File: src/rtl/boot_rom_pkg.sv
// Boot ROM package: default geometry, opcode encodings and the constant boot image.
// The patch-slot feature is enabled by defining BOOTROM_PATCH_EN.
package boot_rom_pkg;

    localparam int DW_DEF    = 16;
    localparam int AW_DEF    = 3;
    localparam int IMAGE_LEN = 7;

    localparam logic [3:0] OP_JMP = 4'h1;
    localparam logic [3:0] OP_ADD = 4'h3;
    localparam logic [3:0] OP_OUT = 4'h4;
    localparam logic [3:0] OP_LDI = 4'hF;

    function automatic logic [15:0] rom_word(input logic [31:0] addr);
        logic [15:0] w;
        case (addr)
            32'd0:   w = {OP_LDI, 12'h200};
            32'd1:   w = {OP_OUT, 12'h000};
            32'd2:   w = {OP_LDI, 12'h800};
            32'd3:   w = {OP_JMP, 12'h007};
            32'd4:   w = {OP_LDI, 12'h400};
            32'd5:   w = {OP_ADD, 12'h008};
            32'd6:   w = {OP_OUT, 12'h000};
            default: w = 16'h0000;
        endcase
        return w;
    endfunction

endpackage

File: src/rtl/boot_rom_patch.sv
// Patch slots for the boot ROM: {valid, addr, data} per slot, lowest matching valid slot wins.
// Only instantiated when BOOTROM_PATCH_EN is defined.
module boot_rom_patch #(
    parameter int DW      = 16,
    parameter int AW      = 3,
    parameter int PATCH_N = 2,
    parameter int SW      = (PATCH_N > 1) ? $clog2(PATCH_N) : 1
) (
    input  logic          clk,
    input  logic          rst,
    input  logic          patch_we,
    input  logic [SW-1:0] patch_sel,
    input  logic [AW-1:0] patch_addr,
    input  logic [DW-1:0] patch_data,
    input  logic          patch_clr,
    input  logic [AW-1:0] rd_addr,
    output logic          hit,
    output logic [DW-1:0] hit_data
);

    logic [PATCH_N-1:0] valid_r;
    logic [AW-1:0]      slot_addr_r [PATCH_N];
    logic [DW-1:0]      slot_data_r [PATCH_N];

    // Slot storage: clear has priority over load; out-of-range selects are ignored.
    always_ff @(posedge clk or posedge rst) begin
        if (rst) begin
            valid_r <= '0;
            for (int i = 0; i < PATCH_N; i++) begin
                slot_addr_r[i] <= '0;
                slot_data_r[i] <= '0;
            end
        end else if (patch_clr) begin
            valid_r <= '0;
        end else if (patch_we && (int'(patch_sel) < PATCH_N)) begin
            valid_r[patch_sel]     <= 1'b1;
            slot_addr_r[patch_sel] <= patch_addr;
            slot_data_r[patch_sel] <= patch_data;
        end else begin
            valid_r <= valid_r;
        end
    end

    // Priority match: scan downward so the lowest index overwrites higher ones.
    always_comb begin
        hit      = 1'b0;
        hit_data = '0;
        for (int i = PATCH_N - 1; i >= 0; i--) begin
            if (valid_r[i] && (slot_addr_r[i] == rd_addr)) begin
                hit      = 1'b1;
                hit_data = slot_data_r[i];
            end else begin
                hit      = hit;
            end
        end
    end

endmodule

File: src/rtl/boot_rom_gen.sv
// Boot ROM with writable scratch words at the top of the address space, 1-cycle registered reads.
// Define BOOTROM_PATCH_EN to add the patch-slot ports and override logic.
module boot_rom_gen
    import boot_rom_pkg::*;
#(
    parameter int DW       = DW_DEF,
    parameter int AW       = AW_DEF,
    parameter int RW_WORDS = 1,
    parameter int PATCH_N  = 2
) (
    input  logic          clk,
    input  logic          rst,
    input  logic          cs,
    input  logic          we,
    input  logic [AW-1:0] addr,
    input  logic [DW-1:0] din,
    output logic [DW-1:0] dout,
    output logic          ack,
    output logic          err
`ifdef BOOTROM_PATCH_EN
    ,
    input  logic                                          patch_we,
    input  logic [((PATCH_N > 1) ? $clog2(PATCH_N) : 1)-1:0] patch_sel,
    input  logic [AW-1:0]                                 patch_addr,
    input  logic [DW-1:0]                                 patch_data,
    input  logic                                          patch_clr
`endif
);

    localparam int DEPTH     = 2 ** AW;
    localparam int ROM_WORDS = DEPTH - RW_WORDS;

    logic [DW-1:0] scratch_r [DEPTH];
    logic [DW-1:0] dout_r;
    logic          ack_r;
    logic          err_r;
    logic          is_rom_s;
    logic [DW-1:0] rd_data_s;
    logic          patch_hit_s;
    logic [DW-1:0] patch_data_s;

`ifdef BOOTROM_PATCH_EN
    boot_rom_patch #(
        .DW      (DW),
        .AW      (AW),
        .PATCH_N (PATCH_N)
    ) u_patch (
        .clk        (clk),
        .rst        (rst),
        .patch_we   (patch_we),
        .patch_sel  (patch_sel),
        .patch_addr (patch_addr),
        .patch_data (patch_data),
        .patch_clr  (patch_clr),
        .rd_addr    (addr),
        .hit        (patch_hit_s),
        .hit_data   (patch_data_s)
    );
`else
    assign patch_hit_s  = 1'b0;
    assign patch_data_s = '0;
`endif

    // Region decode and read mux: patch overrides ROM and scratch.
    always_comb begin
        is_rom_s  = (int'(addr) < ROM_WORDS);
        rd_data_s = '0;
        if (patch_hit_s) begin
            rd_data_s = patch_data_s;
        end else if (is_rom_s) begin
            rd_data_s = DW'(rom_word(32'(addr)));
        end else begin
            rd_data_s = scratch_r[addr];
        end
    end

    // Access registers: dout only moves on reads, ack/err are single-cycle pulses.
    always_ff @(posedge clk or posedge rst) begin
        if (rst) begin
            dout_r <= '0;
            ack_r  <= 1'b0;
            err_r  <= 1'b0;
            for (int i = 0; i < DEPTH; i++) begin
                scratch_r[i] <= '0;
            end
        end else begin
            ack_r <= cs;
            err_r <= cs & we & is_rom_s;
            if (cs && !we) begin
                dout_r <= rd_data_s;
            end else begin
                dout_r <= dout_r;
            end
            if (cs && we && !is_rom_s) begin
                scratch_r[addr] <= din;
            end else begin
                scratch_r[addr] <= scratch_r[addr];
            end
        end
    end

    assign dout = dout_r;
    assign ack  = ack_r;
    assign err  = err_r;

endmodule
File: config.mk
export PLATFORM = asap7
export DESIGN_NAME = boot_rom_gen
export DESIGN_NICKNAME = d
export VERILOG_FILES = /design/src/rtl/boot_rom_pkg.sv /design/src/rtl/boot_rom_patch.sv /design/src/rtl/boot_rom_gen.sv
export SDC_FILE = /design/constraint.sdc
export NUM_CORES = 1
export LEC_CHECK = 0
export BUFFER_PORTS_ARGS = -buffer_cell BUFx2_ASAP7_75t_R
export CAP_MARGIN = 10
export CORE_ASPECT_RATIO = 1.2
export CORE_MARGIN = 2
export CORE_UTILIZATION = 31
export CORNER = TC
export DETAILED_ROUTE_END_ITERATION = 10
export SYNTH_ARGS = -nofsm -noshare
export SYNTH_HDL_FRONTEND = slang
export SYNTH_HIERARCHICAL = 1
export SYNTH_MINIMUM_KEEP_SIZE = 0
export SYNTH_SLANG_ARGS = --single-unit
File: constraint.sdc
# times in ps, capacitances in fF
create_clock -name clk -period 235 [get_ports clk]
set_input_delay 11.75 -clock clk [delete_from_list [all_inputs] [get_ports clk]]
set_output_delay 11.75 -clock clk [all_outputs]
set_load 10 [all_outputs]
Yosys cells after proc, flatten, opt, wreduce, memory -nomap -nowiden
Cells that the tools add are included.
- bits in registers: 146
- output and inout bits: 18
- word-level logic and storage cells: 41
- order comparisons: 3
- equal/unequal tests: 6
- multiplexer cells: 10
- bitwise operators: 3
- reduce and logical (&&, ||, !) cells: 8
- operators by type and width (kind ; number):
    $bwmux 128 ; 2
    $mux 128 ; 1
    $pmux 16 s6 ; 1
    $mux 16 ; 4
    $bmux 16 s3 ; 1
    $demux 16 s3 ; 1
    $eq 3x3->1 const B ; 3
    $eq 3x2->1 const B ; 2
    $ge 4x4->1 const B ; 1
    $logic_and 1x1->1 ; 4
    $lt 4x1->1 const B ; 1
    $not 3->4 ; 1
    $eq 3x1->1 const B ; 1
    $logic_not 3->1 ; 1
    $lt 3x3->1 const B ; 1
    $and 1x1->1 ; 2
    $logic_not 1->1 ; 2
    $reduce_or 2->1 ; 1

Longest topological paths before layout
Gate-level depths: netlist (run 1).
- depth after elaboration: 7
- mapped depth: 8

Least setup slack after synthesis (run 1)
No wires, ideal clock.
- path kind: register -> register
- start: reg scratch_r[4] (netlist name)
- end: reg scratch_r[4] (netlist name)
- data arrival time: 206.2 ps
- slack: 20.3 ps
- stages on the path, launching flop included: 6
- path buffers: 0
- cell sequence: DFFASRHQNx1 -> NAND2x1 -> OA211x2 -> AO21x1 -> OR5x1 -> OA211x2
- word-level cells in the longest chain between the ends: 5
- elaborated cells between the ends (all ways): 6
- ends and longest elaborated chain (item ; RTL line ; source):
    start, declared ; boot_rom_gen.sv:33 ; logic [DW-1:0] scratch_r [DEPTH];
    start signal, assigned by index ; boot_rom_gen.sv:95 ; scratch_r[addr] <= din;
    start signal, assigned by index ; boot_rom_gen.sv:97 ; scratch_r[addr] <= scratch_r[addr];
    $bmux 16 s3 ; boot_rom_gen.sv:97 ;
    $mux 16 (not written as such) (2 in a row) ; boot_rom_gen.sv:97 ;
    $bwmux 128 ; boot_rom_gen.sv:97 ;
    $mux 128 (*) ; boot_rom_gen.sv:94 ; if (cs && we && !is_rom_s) begin
Every way passes the cells marked *; elsewhere a longest branch is shown, timed or not. The select of a mux whose other input is x is not followed.
A chain may end at the register's enable or synchronous reset.

Worst setup path in the final report (run 1)
- start: reg scratch_r[8] (netlist name)
- end: reg scratch_r[8] (netlist name)
The elaborated chain is that of the path after synthesis.

==> results.txt, run 1 <==
* Max Transition Viols Final: 0
* CTS tree: done
- Sequential element share of the synthesized area: ~55%
* Dominant cell type by area after synthesis: DFFASRHQNx1_ASAP7_75t_R
- Area of combinational cells with multiple inputs: 14.93 um2
* Setup Buffers After CTS: 0
- In this run the core area contains 47 standard-cell rows.
- For this run, the post-layout net count is 452.
- Gate count after technology mapping: 300
- After detailed routing, the number of remaining DRC violations is 0.
* Number of hold buffers added after cts: 13
- The commonest cells after synthesis are INVx1_ASAP7_75t_R (72), DFFASRHQNx1_ASAP7_75t_R (63), OR3x1_ASAP7_75t_R (23).
* Arrival time worst endpoint: around 280 ps
* Final critical delay including setup and external delays: around 220 ps
- Fraction of registers with async set/reset: 100.0%
- Across the VDD grid, the largest voltage drop is 0.005449 V.
* Via count of the first global-routing pass: around 2,800
* H-tree depth: 3
- Unrepaired setup endpoints after global routing: false
- In the global route stage, overall resource usage came out at under 10%.
- Clock tree synthesis inserted a total of 9 buffers.
* Floorplan Core Area: 136.4 um2
- Transition time at the pin with the least slew margin: 113.9 ps
- In the synthesized netlist the dominant register cell turns out to be DFFASRHQNx1_ASAP7_75t_R.
- The first global-routing pass estimated 1447 um of wire.
- Number of routed nets with antenna violations: 0
* Wirelength per Cell: around 1.7 um
* IO buf count: 40
- The tree is rooted in a BUFx4_ASAP7_75t_R.
- # IOs: 41
- Routability-driven placement finished with a final weighted congestion of 0.5576.
- After clock tree synthesis, the clock-pin slew on the worst setup and hold paths is roughly 20 ps.
- Design area: ~55 um2
- STA classifies the critical path endpoint as a flop.
- Entering global routing, the biggest net connects 64 pins.
- For this block, the initial DRC count from the detailed router was 69.
- The run finished with clean final reports.
- The total overflow left after global routing is 0.
- After layout, the worst path uses 95.09% of the clock period.
- Share of post-route cells with drive strength above 1: 30.09%
- After detailed routing, the total wire length is between 900 and 1000 um.
- Clock skew after layout: ~3.4 ps
* Clock sinks: 63
- For this run, the top clock speed supported by timing is around 4500 MHz.
* Source-to-sink clock delay at the later pin of the worst-skew pair: roughly 61 ps
- After synthesis, the netlist uses 31 different library cells.
* Count of inserted antenna diode cells: 0
- Initial standard-cell utilization of the core: roughly a third
* Synth warn: 32
- Measured along the y axis, the die boundary spans about 17 um.
- Filler instances: 680
* Post_cts resized: 0
* Max FO, Critical Path: 2
- Setup violations remaining at the end of the flow were counted as 0.
- After synthesis, the mean cell area works out to 0.1455 um2.
- FF+latch area: 23.88 um2
- Worst min-delay path category: primary input to flop
- Final hold viol count: 0
- Synth-to-Final Area Change: 25.99%
- Standard cell area after detailed placement: 52.05 um2
- In this run the deepest clock path goes through 2 buffers.
* Total iterations of the first detailed-routing run: 4
- Post-synthesis register bit count: 63
* Die area: 252.1 um2
* Pleak: 34.73 nW
- Area contributors post-synth: DFFASRHQNx1_ASAP7_75t_R (55%), INVx1_ASAP7_75t_R (7.2%), OR3x1_ASAP7_75t_R (4.6%)
- Post-DP HPWL: 665.2 um
- Startpoint types: flop
- The critical path in this run is classified as flop to flop.
- Measured along the x axis, the die boundary spans 14.83 um.
- Via count: 3,059
* Share of Yosys cell area claimed by the top area cell type: 54.73%
- In the final timing run, aggregate negative setup slack is 0 ps.
- Power density over the cells: 11,790 nW/um2
* Data required time at the worst endpoint: around 290 ps
- The worst pin sits at a relative slew slack of 64.41%.
- By instance count, the leading cell after synthesis is INVx1_ASAP7_75t_R.
- Synthesized cell area: 43.64 um2
- Using the TritonRoute via totals, the vias-per-cell ratio works out to 5.816.
- Count of max-cap constraint violations: 0
==> kinds of logic after synthesis <==
| logic type | after synthesis | synth area share, % |
|---|---|---|
| buf+inv | 89 | 10.96 |
| simple gates | 81 | 17.54 |
| compound gates | 66 | 16.67 |
| flops | 63 | 54.73 |
| other cells | 1 | 0.1002 |
==> sequential cells by signal (all words and copies together), names as in the netlist <==
| signal | cells |
|---|---|
| ack | 1 |
| dout | 16 |
| err | 1 |
| scratch_r | 45 |
==> cell usage in the layout (no fill, tap or decap), types with 9 or more instances in the layout <==
master	n
BUFx3_ASAP7_75t_R	9
OA211x2_ASAP7_75t_R	12
INVx1_ASAP7_75t_R	71
TIEHIx1_ASAP7_75t_R	63
OA21x2_ASAP7_75t_R	16
AO21x1_ASAP7_75t_R	20
BUFx2_ASAP7_75t_R	60
BUFx4_ASAP7_75t_R	9
DFFASRHQNx1_ASAP7_75t_R	63
AND5x1_ASAP7_75t_R	9
OR3x1_ASAP7_75t_R	23
NAND2x1_ASAP7_75t_R	13
NOR2x1_ASAP7_75t_R	12
==> path summary, 6_finish.rpt <==
kind	slack, ps	cells after the start	end	from
max in group asynchronous	181	5	scratch_r[54]	rst
min reg2reg	49	1	scratch_r[39]	scratch_r[39]
max reg2reg	12	5	scratch_r[8]	scratch_r[8]
max	12	5	scratch_r[8]	scratch_r[8]
min	4	3	scratch_r[14]	din[14]
min in group asynchronous	13	5	dout[7]	rst
==> power breakdown <==
group / total (mW) / switching [mW] / internal [mW] / leakage, nW
Clock: 0.225 / 0.103 / 0.123 / 2.00
Combinational: 0.159 / 0.0970 / 0.0618 / 22.7
Sequential: 0.264 / 0.0142 / 0.250 / 10.0
Total: 0.648 / 0.214 / 0.434 / 34.7
==> worst max-delay path, stage by stage, from the launching register on <==
cell	delay (ps)
DFFASRHQNx1_ASAP7_75t_R	64
NAND2x1_ASAP7_75t_R	11
OA211x2_ASAP7_75t_R	37
AO21x1_ASAP7_75t_R	25
OR5x1_ASAP7_75t_R	46
OA211x2_ASAP7_75t_R	36
==> per-stage QoR <==
stage               instances  total power, mW  worst slack [ps]  util [%]  hold WS (ps)
finish                    526           0.6480             11.53     40.32         4.075
global route              526           0.6719             7.223     40.32         1.330
floorplan                 362           0.3938             20.29         -         1.374
detailed placement        494           0.4244             12.44     38.17         23.48
CTS                       521           0.6514             10.97     40.05        0.1359
global placement          494           0.4232             16.08     38.17         23.83
==> final cells by class <==
type | count | share of cell area, %
sequential | 63 | 43.44
timing repair buffer | 73 | 10.71
inverter | 72 | 5.754
tap | 94 | 4.985
clock buffer | 14 | 2.944
multi-input combinational | 147 | 27.15
tie | 63 | 5.012
==> layer usage <==
metal / up-vias / global-route usage [%] / wire [um]
M7: - / 0 / 0
M6: 0 / 0 / 0
M5: 0 / 2.029 / 51
M4: 35 / 1.574 / 67
M3: 155 / 8.675 / 430
M2: 1692 / 9.580 / 359
M1: 1177 / - / -
Power figures use the tool's default switching activity.
==> run 2: changes to the inputs <==
==> constraint.sdc (replaced) <==
# times in ps, capacitances in fF
create_clock -name clk -period 235 [get_ports clk]
set_input_delay 47 -clock clk [delete_from_list [all_inputs] [get_ports clk]]
set_output_delay 47 -clock clk [all_outputs]
set_load 10 [all_outputs]
==> run 2 against run 1 <==
  * Clock power increased by 16%
  * Total power grew 5.7%
  * Die area stayed put
  * Non-clock buffer count shrank 4
  * Worst setup slack lost 4.3 ps
  * Critical path depth fell by 3
  * Cell area up 0.58%
  * Clock skew grew 0.34 ps
  * Global-route usage hardly changed
  * Critical endpoint is now dout[13]
==> results.txt, run 2 (synthesis gave the netlist of run 1 again) <==
* Switching power summed over all nets: 0.2215 mW (was 0.2138 mW)
* GRT overflow: 0 (unchanged)
* Startpoint types: flop (unchanged)
* Count of inserted antenna diode cells: 0 (unchanged)
- Commonest non-fill, non-tap cells in the layout: INVx1_ASAP7_75t_R (71), DFFASRHQNx1_ASAP7_75t_R (63), TIEHIx1_ASAP7_75t_R (63) (unchanged)
- The width of the chip came to 14.83 um (unchanged).
- Crit-path cells: INVx1 > BUFx2 (was NAND2x1 > OA211x2 > AO21x1 > OR5x1 > OA211x2)
- Synth-to-Final Area Change: 26.73% (was 25.99%)
- Number of flip-flops under the largest register name: 45 (unchanged)
- The via count of the first global-routing pass was 2,841 (was 2,825).
- The proportion of total power due to net switching is 32.33% (was 32.99%).
- Post-layout worst setup margin: 7.243 ps (was 11.53 ps)
- The power per standard cell area was 12,390 nW/um2 (was 11,790 nW/um2).
- The slowest cell on the critical path is DFFASRHQNx1_ASAP7_75t_R (unchanged).
* Critical path start-end classification: flop to output port (was flop to flop)
* Share of post-route cells with drive strength above 1: 29.77% (was 30.09%)
- Number of routed nets with antenna violations: 0 (unchanged)
* Wirelength per Cell: 1.744 um (was 1.728 um)
- The number of hold-slack violations in the final timing report was 0 (unchanged).
- Slew margin rel.: 66.41% (was 64.41%)
- The static power due to leakage came to 35.65 nW (was 34.73 nW).
* Post-detailed-route DRC marker count: 0 (unchanged)
- The critical hold path startpoint was cs (was din[14]).
- The final worst hold slack was 8.109 ps (was 4.075 ps).
- The count of port buffers added during placement came to 40 (unchanged).
- Clock skew after layout: 3.752 ps (was 3.416 ps)
- Pint: 0.4636 mW (was 0.4342 mW)
* Hold worst-path end: ack (was scratch_r[14])
* Gp weighted congestion: 0.5670 (was 0.5576)
- Max Transition Viols Final: 0 (unchanged)
* Length of routed M4 wiring: 71 um (was 67 um)
* Util after Layout: 40.55% (was 40.32%)
- First-iteration detailed-routing DRC count: 64 (was 69)
- Family with the most delay on the worst path: flip-flops (was compound AO/OA/AOI/OAI gates)
- The routed wire length is 914 um (was 909 um).
- The sequential share of power is 38.6% (was 40.7%).
* Count of endpoints failing setup in the final report: 0 (unchanged)
- Start of the worst register-to-register path: scratch_r[4] (was scratch_r[8])
- The share of the clock period used by the worst path after layout came to 96.92% (was 95.09%).
- The number of maximum-capacitance violations is 0 (unchanged).
- The H-tree depth came to 3 (unchanged).
- Delay of the slowest critical-path stage: 67 ps (was 64 ps)
- Worst setup slack before clock tree synthesis: -24.23 ps (was 12.44 ps)
- Total iterations of the first detailed-routing run: 4 (unchanged)
- First-pass GRT wire length: 1462 um (was 1447 um)
- The routed length on M2 came to 349 um (was 359 um).
* Depth of the worst hold-timing path: 2 (was 3)
- Clk pwr share: 38.2% (was 34.8%)
- The slew at the pin closest to its max-slew limit came to 107.5 ps (was 113.9 ps).
- The full die area came to 252.1 um2 (unchanged).
* Via count: 3,095 (was 3,059)
- Source-to-sink clock delay at the later pin of the worst-skew pair: 61 ps (about the same)
* Combinational cell fraction of total power: 23.2% (was 24.5%)
- The M3 layer wire length in the routed design was 457 um (was 430 um).
- Crit end category: output port (was flop)
- Max FO, Critical Path: 2 (unchanged)
* Die boundary height: 17.00 um (unchanged)
- The top achievable clock speed came to 4391 MHz (was 4475 MHz).
* Initial standard-cell utilization of the core: 32.00% (unchanged)
- The post-DP HPWL is 695.5 um (was 665.2 um).
* Status: finished, final reports clean (unchanged)
- The worst path required time was 188 ps (was 293 ps).
* CTS tree: done (unchanged)
- Worst R2R Setup Slack: 9 ps (was 12 ps)
- Number of cells traversed by the worst register-to-register path: 5 (unchanged)
- Overall fraction of global-route tracks in use: 4.488% (was 4.468%)
* Clock sinks: 63 (unchanged)
- Final critical delay including setup and external delays: 227.8 ps (was 223.5 ps)
* Post-layout power: 0.6851 mW (was 0.6480 mW)
- The largest register by flop count is scratch_r (unchanged).
* Worst min-delay path category: primary input to flop (unchanged)
- The uppermost layer routed is M5 (unchanged).
- The net count of the finished layout was 448 (was 452).
- Unrepaired setup endpoints after global routing: false (unchanged).
- The standard cell core area came to 136.4 um2 (unchanged).
* # rows: 47 (unchanged)
- Endpoint of the most critical register-to-register path: scratch_r[4] (was scratch_r[8])
- The maximum number of buffers from clock root to sink came to 2 (unchanged).
- The largest net degree at the start of global routing came to 31 (was 64).
* VDD IR-drop max: 0.005102 V (was 0.005449 V)
- The root buffer cell was BUFx4_ASAP7_75t_R (unchanged).
- Arrival time worst endpoint: 181 ps (was 281 ps)
- The clock buffer count from CTS was 9 (unchanged).
- The count of boundary I/O pins was 41 (unchanged).
- The worst path buffer plus inverter count is 2 (was 0).
* Most common library cell in the layout ignoring fill and taps: INVx1_ASAP7_75t_R (unchanged)
- Post-CTS clock slew at the launch and capture registers of the worst setup and hold paths: 21 ps (was 20 ps)
- The detail-routed via count per cell was 5.906 (was 5.816).
run 2: power by group through the flow:
| stage | clock network [mW] | registers [mW] | logic [mW] |
|---|---|---|---|
| after floorplan | 0 | 0.269 | 0.126 |
| after global placement | 0 | 0.270 | 0.157 |
| after detailed placement | 0 | 0.271 | 0.159 |
| after CTS | 0.266 | 0.264 | 0.159 |
| after global routing | 0.275 | 0.266 | 0.167 |
| final | 0.262 | 0.264 | 0.159 |
run 2: final cells by class:
cell class	count	area, um2
tie	63	2.756
sequential	63	23.88
clock inverter	1	0.07290
clock buffer	15	1.925
multi-input combinational	147	15.03
inverter	72	3.164
tap	94	2.741
timing repair buffer	69	5.730
fill	711	81.06
run 2: worst max-delay path by stage:
stage / start / end / slack [ps] / cells past startpoint
3_3_place_gp: addr[0] / scratch_r[6] / -16 / 7
4_1_cts: dout[5] / dout[5] / 5 / 2
2_1_floorplan: addr[1] / scratch_r[4] / 1 / 6
3_5_place_dp: addr[0] / scratch_r[6] / -24 / 7
6_report: dout[13] / dout[13] / 7 / 2
5_1_grt: dout[9] / dout[9] / 0.06 / 2
run 2: through the flow:
step	area, um2	setup TNS [ps]	instances
2_1_floorplan	46.48	0	362
3_3_place_gp	53.14	-108.8	506
3_5_place_dp	53.14	-160.4	506
4_1_cts	55.29	0	524
5_1_grt	55.30	0	524
6_report	55.30	0	524
run 2: metal layers:
| layer | vias up | GRT usage [%] |
|---|---|---|
| M1 | 1171 | - |
| M2 | 1740 | 9.567 |
| M3 | 153 | 8.984 |
| M4 | 31 | 1.574 |
| M5 | 0 | 1.757 |
| M6 | 0 | 0 |
| M7 | - | 0 |
run 2: worst register-to-register path, delay by kind of cell, from the launching register on:
family / cells / stage delay (ps)
compound gates: 3 / 99
flops: 1 / 66
simple gates: 2 / 59
run 2: what timing repair did:
| item | in CTS | in global routing |
|---|---|---|
| hold buffers | 2 | 0 |
| setup buffers | 0 | 0 |
| hold endpoints to repair | 17 | 0 |
| setup endpoints to repair | 0 | 1 |
| resized for setup | 0 | 1 |
